## src/rtl/trap_entry_ctrl_pkg.sv

```systemverilog
// rtl/trap_entry_ctrl_pkg.sv - privilege/cause encodings and FSM states for trap entry
`ifndef XLEN
`define XLEN 32
`endif

package trap_entry_ctrl_pkg;

    localparam logic [1:0] PRIV_U = 2'b00;
    localparam logic [1:0] PRIV_S = 2'b01;
    localparam logic [1:0] PRIV_M = 2'b11;

    localparam logic [4:0] CAUSE_MISALIGNED_FETCH    = 5'd0;
    localparam logic [4:0] CAUSE_FETCH_ACCESS        = 5'd1;
    localparam logic [4:0] CAUSE_ILLEGAL_INSTRUCTION = 5'd2;
    localparam logic [4:0] CAUSE_BREAKPOINT          = 5'd3;
    localparam logic [4:0] CAUSE_MISALIGNED_LOAD     = 5'd4;
    localparam logic [4:0] CAUSE_LOAD_ACCESS         = 5'd5;
    localparam logic [4:0] CAUSE_MISALIGNED_STORE    = 5'd6;
    localparam logic [4:0] CAUSE_STORE_ACCESS        = 5'd7;
    localparam logic [4:0] CAUSE_USER_ECALL          = 5'd8;
    localparam logic [4:0] CAUSE_SUPERVISOR_ECALL    = 5'd9;
    localparam logic [4:0] CAUSE_MACHINE_ECALL       = 5'd11;
    localparam logic [4:0] CAUSE_FETCH_PAGE_FAULT    = 5'd12;
    localparam logic [4:0] CAUSE_LOAD_PAGE_FAULT     = 5'd13;
    localparam logic [4:0] CAUSE_STORE_PAGE_FAULT    = 5'd15;

    typedef enum logic [1:0] {
        ST_IDLE  = 2'd0,
        ST_CAPT  = 2'd1,
        ST_WRITE = 2'd2,
        ST_REDIR = 2'd3
    } trap_state_e;

    function automatic logic [1:0] target_priv(input logic to_s);
        return to_s ? PRIV_S : PRIV_M;
    endfunction

endpackage

```

## src/rtl/trap_entry_ctrl_target_calc.sv

```systemverilog
// rtl/trap_entry_ctrl_target_calc.sv - combinational M/S delegation and trap vector base
module trap_target_calc
    import trap_entry_ctrl_pkg::*;
#(
    parameter int XLEN = `XLEN
) (
    input  logic [4:0]      cause,
    input  logic [1:0]      current_priv,
    input  logic [XLEN-1:0] medeleg,
    input  logic [XLEN-1:0] mtvec,
    input  logic [XLEN-1:0] stvec,
    output logic            to_s,
    output logic [1:0]      new_priv,
    output logic [XLEN-1:0] target_pc
);

    logic [XLEN-1:0] base;

    always_comb begin
        to_s      = (current_priv != PRIV_M) && medeleg[cause];
        new_priv  = target_priv(to_s);
        base      = to_s ? stvec : mtvec;
        // Exceptions always land on BASE; the MODE field is dropped, not decoded.
        target_pc = {base[XLEN-1:2], 2'b00};
    end

endmodule

```

## src/rtl/trap_entry_ctrl.sv

```systemverilog
// rtl/trap_entry_ctrl.sv - trap-entry FSM: capture, CSR trap-write, flush, handshaked redirect
module trap_entry_ctrl
    import trap_entry_ctrl_pkg::*;
#(
    parameter int XLEN = `XLEN
) (
    input  logic            clk,
    input  logic            reset_n,
    input  logic            exception,
    input  logic [4:0]      exception_code,
    input  logic [XLEN-1:0] exception_pc,
    input  logic [XLEN-1:0] exception_val,
    input  logic [1:0]      current_priv,
    input  logic [XLEN-1:0] medeleg,
    input  logic [XLEN-1:0] mtvec,
    input  logic [XLEN-1:0] stvec,
    output logic            trap_we,
    output logic            trap_to_s,
    output logic [4:0]      trap_cause,
    output logic [XLEN-1:0] trap_epc,
    output logic [XLEN-1:0] trap_tval,
    output logic [1:0]      trap_new_priv,
    output logic            flush,
    output logic            busy,
    output logic            redirect_valid,
    output logic [XLEN-1:0] redirect_pc,
    input  logic            redirect_ready
);

    trap_state_e     state, state_next;
    logic            calc_to_s;
    logic [1:0]      calc_priv;
    logic [XLEN-1:0] calc_target;
    logic            capture;

    trap_target_calc #(.XLEN(XLEN)) u_target_calc (
        .cause        (exception_code),
        .current_priv (current_priv),
        .medeleg      (medeleg),
        .mtvec        (mtvec),
        .stvec        (stvec),
        .to_s         (calc_to_s),
        .new_priv     (calc_priv),
        .target_pc    (calc_target)
    );

    assign capture = (state == ST_IDLE) && exception;

    always_ff @(posedge clk or negedge reset_n) begin
        if (!reset_n) begin
            state <= ST_IDLE;
        end else begin
            state <= state_next;
        end
    end

    // Exceptions outside IDLE are dropped; the flush squashes them for refetch.
    always_comb begin
        state_next = state;
        case (state)
            ST_IDLE:  if (exception) state_next = ST_CAPT;
            ST_CAPT:  state_next = ST_WRITE;
            ST_WRITE: state_next = ST_REDIR;
            ST_REDIR: if (redirect_ready) state_next = ST_IDLE;
            default:  state_next = ST_IDLE;
        endcase
    end

    always_ff @(posedge clk or negedge reset_n) begin
        if (!reset_n) begin
            trap_to_s     <= 1'b0;
            trap_cause    <= '0;
            trap_epc      <= '0;
            trap_tval     <= '0;
            trap_new_priv <= '0;
            redirect_pc   <= '0;
        end else if (capture) begin
            trap_to_s     <= calc_to_s;
            trap_cause    <= exception_code;
            trap_epc      <= exception_pc;
            trap_tval     <= exception_val;
            trap_new_priv <= calc_priv;
            redirect_pc   <= calc_target;
        end
    end

    assign trap_we        = (state == ST_WRITE);
    assign redirect_valid = (state == ST_REDIR);
    assign busy           = (state != ST_IDLE);
    assign flush          = (state != ST_IDLE);

endmodule

```

## config.mk

```make
export PLATFORM = ihp-sg13g2
export DESIGN_NAME = trap_entry_ctrl
export DESIGN_NICKNAME = d
export VERILOG_FILES = /design/src/rtl/trap_entry_ctrl_pkg.sv /design/src/rtl/trap_entry_ctrl_target_calc.sv /design/src/rtl/trap_entry_ctrl.sv
export SDC_FILE = /design/constraint.sdc
export NUM_CORES = 1
export LEC_CHECK = 0
export BUFFER_PORTS_ARGS = -buffer_cell sg13g2_buf_2
export CORE_ASPECT_RATIO = 1.1
export CORE_MARGIN = 20
export CORE_UTILIZATION = 34
export CTS_CLUSTER_SIZE = 8
export DETAILED_ROUTE_END_ITERATION = 8
export SLEW_MARGIN = 20
export SYNTH_ARGS = -nofsm -noshare
export SYNTH_HDL_FRONTEND = slang
export SYNTH_SLANG_ARGS = --single-unit
```

## constraint.sdc

```tcl
create_clock -name clk -period 1.2 [get_ports clk]
set_input_delay 0.06 -clock clk [delete_from_list [all_inputs] [get_ports clk]]
set_output_delay 0.06 -clock clk [all_outputs]
set_load 0.1 [all_outputs]
```

== Word level (Yosys, flattened, before mapping) ==
Cells that the tools add are included.
Widths: inputs -> output; s select.
Storage, ports and cells
  output and inout port bits: 108
  flip-flop bits (word level): 104
Cells by class
  eq/ne operators: 6
  muxes and demuxes: 7
  magnitude comparators: 1
  reductions and logical operators: 5
Operator list (number)
  $mux 32: 1
  $pmux 2 s4: 1
  $lt 5x6->1 const B: 1
  $mux 2: 3
  $bmux 1 s5: 1
  $eq 2x2->1 const B: 2
  $ne 2x2->1 const B: 2
  $eq 2x1->1 const B: 1
  $logic_and 1x1->1: 2
  $logic_not 2->1: 1
  $ne 2x1->1 const B: 1
  $reduce_and 2->1: 1
  $reduce_bool 2->1: 1
  $mux 1: 1

== Longest topological paths before layout ==
  word-level depth: 4
  depth in mapped cells: 8
  depth with buffers taken out: 5

== Cells and area by module ==
From an unflattened synthesis, not the netlist that was laid out.
Second synthesis, totals
  cell total of the unflattened synthesis: 304
  area total of the unflattened synthesis: 8926.8 um^2
By module, submodules not included
  trap_entry_ctrl: instances 1, seq. area each 5192.8 um^2, cells each 232, area an instance 7553.3 um^2
  trap_target_calc: instances 1, seq. area each 0.0 um^2, cells each 72, area an instance 1373.5 um^2

== Least setup slack after synthesis ==
OpenSTA, ideal clock, no wires.
  path type: reg2out
  start: register state[0]
  end: output port flush
  arrival time: 1.018 ns
  path buffers: 1
  path slack: 0.122 ns
  required time: 1.140 ns
  stages on the path, launching flop included: 4
  path through: dfrbpq_1 > nor2_1 > inv_1 > buf_1
On the way
  word-level cells in the longest chain between the ends: 1
Ends and longest elaborated chain
  from (decl): RTL line trap_entry_ctrl.sv:30  | trap_state_e state, state_next;
  from (signal assigned): RTL line trap_entry_ctrl.sv:53  | state <= state_next;
  $reduce_bool 2->1
  to (decl): RTL line trap_entry_ctrl.sv:23  | output logic flush,
Every way passes these cells.

== Worst setup path after layout ==
  start: input port exception_code[2]
  end: register redirect_pc[17]
On the way
  word-level cells in the longest chain between the ends: 4
Ends and longest elaborated chain
  from (decl): RTL line trap_entry_ctrl.sv:10  | input logic [4:0] exception_code,
  $bmux 1 s5: RTL line trap_entry_ctrl_target_calc.sv:20  | to_s = (current_priv != PRIV_M) && medeleg[cause];
  $mux 1 (not written as such): RTL line trap_entry_ctrl_target_calc.sv:20
  $logic_and 1x1->1: RTL line trap_entry_ctrl_target_calc.sv:20
  $mux 32: RTL line trap_entry_ctrl_target_calc.sv:22  | base = to_s ? stvec : mtvec;
  to (signal assigned): RTL line trap_entry_ctrl.sv:83  | redirect_pc <= calc_target;
  to (decl): RTL line trap_entry_ctrl.sv:26  | output logic [XLEN-1:0] redirect_pc,
Every way passes these cells. The select of a mux whose other input is x is not followed.
A chain may end at the register's enable or synchronous reset.

==> flow_summary.toml <==
[floorplanning]
io_pins = 279
core_region_area_mm2 = 0.0270
die_height_um = 215
tapcell.inserted = 0
floorplan.die_area_mm2 = 0.0430
start_util = 0.352
std_cell_rows = 45
fp.dieW_um = 199

[final_layout]
most-common-layout-cells = "sg13g2_buf_2, sg13g2_dfrbpq_1, sg13g2_mux2_1, sg13g2_dlygate4sd3_1, sg13g2_buf_1"
antenna-diode-count = 0
num-nets-final = 1017
fin_util = 0.531
areaGrowthSynthToFinish_pct = 50.9
post_layout_cell_count = 852
post_route_cells_drive_above_1_share = 0.405
mostFrequentLayoutCell = "sg13g2_buf_2"

[clock_network]
clockBufferDepth = 2
path_clk_slew_ns = 0.03
htree_levels = 4
cts_buffers = 17
cts_sinks = 104
clockRootBuffer = "sg13g2_buf_8"
worstSkewPairLatency_ns = 0.29
tritoncts_clock_tree = "built"

[power]
leakage_power_nw = 933
worst_ir_drop_vdd_mv = 12.2
power-per-cell-area_mw_per_mm2 = 1420

[place]
port_buffers = 272
detailed_place_hpwl_mm = 21.7
place_congestion = 0.632
dp_cells = 757

[drt]
drt-wirelength-per-cell_um = 33.0
post_drt_via_cell_ratio = 5.75
drtPass1Iterations = 4
detailroute.via_count = 4901
first_iter_violations = 227
postRouteAntennaNets = 0
detail_route.wirelength_mm = 28.1
post-route-drc-count = 0

[sta]
final_min_period_over_clock_period = 0.939
finClkSkew_ns = 0.00388
hold_viol = 0
final_critical_path_required_period_ns = 1.13
report.final.slew_viol_count = 0
timing_worst_slew_pin_value_ns = 0.246
grt_setup_unrepaired = "false"
hold_ws_ns = 0.0140
final-setup-viol-count = 0
worst_slew_margin_rel = 0.902
fanout_violations = 1
timing.fmax_mhz = 888

[global_route]
grt_pass1_vias = 5220
grt_start_max_net_pins = 17
grt_first_pass_wirelength_mm = 40.8
grt_remaining_overflow = 0
grt_antenna_before_repair = 0
grt.total_usage = 0.0848

[setup_path]
timing.critical_path.mode_cell = "sg13g2_buf_8"
timing.critical_path.to_type = "flop"
start_kind = "primary input"
crit_fanout = 8
critical-path-max-stage-delay_ns = 0.36
critical_path_arrival_ns = 1.30
worst_path_max_delay_cell = "sg13g2_dlygate4sd3_1"
cell_by_cell_listing_of_the_critical_path = "dlygate4sd3_1 -> buf_2 -> mux2_1 -> o21ai_1 -> buf_8 -> buf_8 -> buf_1 -> a22oi_1 -> nand3_1"
worst_ep_required_time_ns = 1.37
critical_setup_path_class = "in -> reg"

[logic_synthesis]
yosys_reg_bits = 104
post-synth-top-area-cell = "sg13g2_dfrbpq_1"
netlist_area_mm2 = 0.00951
netlist-cell-type-count = 23
yosys.area.top_type_share = 0.536
seq_area_frac_synth = 0.536
ys_top_cells_by_area = "sg13g2_dfrbpq_1, sg13g2_mux2_1, sg13g2_or4_1"
syn_area_per_cell_um2 = 22.0
postSynthCellCount = 432
ys.warnings.count = 1

[status]
violations_in_the_final_reports = "max-fanout violations"
outcome = "finished, violations left"

[job]
cap_violations = 0

[hold_path]
worst_hold_path_type = "in -> reg"
## through the flow
stage | setup slack [ns] | power, mW | cell area (um2) | setup TNS, ns
3_3_place_gp | -0.0815 | 17.0 | 12400 | -1.34
6_report | 0.0737 | 20.4 | 14400 | 0
2_1_floorplan | 0.122 | 14.9 | 9520 | 0
4_1_cts | 0.0434 | 20.4 | 14300 | 0
5_1_grt | 0.000240 | 21.0 | 14400 | 0
3_5_place_dp | -0.125 | 17.1 | 12400 | -2.07
## worst paths after layout
path	startpoint	cells after the start	to	slack, ns
worst min-delay path	stvec[11]	4	redirect_pc[11]$_DFFE_PN0P_	0.01
worst min register to register	trap_new_priv[0]$_DFFE_PN0P_	1	trap_new_priv[0]$_DFFE_PN0P_	0.29
min in group asynchronous	reset_n	1	trap_tval[24]$_DFFE_PN0P_	0.04
worst max-delay path	exception_code[2]	9	redirect_pc[17]$_DFFE_PN0P_	0.07
worst max register to register	state[1]$_DFFE_PN0P_	6	trap_tval[2]$_DFFE_PN0P_	0.09
max in group asynchronous	reset_n	3	redirect_pc[27]$_DFFE_PN0P_	0.74
## cell families (layout without fill, tap and decap cells)
| group | after synthesis | in the layout | share of synthesized area |
|---|---|---|---|
| buffers and inverters | 47 | 466 | 0.0832 |
| other | 1 | 2 | 0.000763 |
| AO/OA/AOI/OAI | 65 | 65 | 0.0676 |
| AND/OR/NAND/NOR | 135 | 135 | 0.141 |
| flip-flops | 104 | 104 | 0.536 |
| multiplexers | 80 | 80 | 0.172 |
## final cells by class
cell class	count	area [um2]
Multi-Input combinational cell	280	3620
Clock inverter	8	43.5
Clock buffer	17	749
Sequential cell	104	5090
Tie cell	2	14.5
Timing Repair Buffer	438	4810
Inverter	3	16.3
Fill cell	1431	12700
## flip-flops by register name (all words and copies together) (netlist names)
register and flops:
redirect_pc 30, state 2, trap_cause 5, trap_tval 32, trap_new_priv 2, trap_epc 32, trap_to_s 1
## power by group
part,internal [mW],switching [mW]
sequential,6.98,0.599
combinational,2.45,7.27
clock,2.02,1.07
total,11.4,8.94
## routing by layer
metal	track usage	routed length, um	vias up
Metal5	0	3	-
Metal4	0.00356	718	2
Metal3	0.136	12900	112
Metal2	0.209	14500	2289
Metal1	-	-	2498
## Yosys cell counts
| cell | n |
|---|---|
| sg13g2_dfrbpq_1 | 104 |
| sg13g2_mux2_1 | 71 |
| sg13g2_nand2_1 | 33 |
| sg13g2_and2_1 | 32 |
| sg13g2_o21ai_1 | 32 |
| sg13g2_nand3_1 | 31 |
| sg13g2_a22oi_1 | 30 |
| sg13g2_or4_1 | 30 |
| sg13g2_buf_4 | 14 |
| sg13g2_buf_8 | 12 |
| sg13g2_buf_1 | 11 |
| sg13g2_mux4_1 | 9 |
| sg13g2_buf_16 | 4 |
| sg13g2_a21oi_1 | 3 |
| sg13g2_buf_2 | 3 |
| sg13g2_inv_1 | 3 |
| sg13g2_nor2_1 | 2 |
| sg13g2_nor2b_1 | 2 |
| sg13g2_nor3_2 | 2 |
| sg13g2_nand2b_1 | 1 |
| sg13g2_nor2b_2 | 1 |
| sg13g2_or2_1 | 1 |
| sg13g2_tielo | 1 |
## worst max-delay path: cells and delay by family
family	cells	cell delay (ns)
compound gates	2	0.23
buf+inv	5	0.79
mux	1	0.17
simple gates	1	0.06
## timing repair
action,in CTS,in global routing
hold endpoints to repair,70,0
setup buffers,0,0
hold buffers,70,0
resized for setup,0,5
setup endpoints to repair,0,18
(Power assumes the default switching activity.)
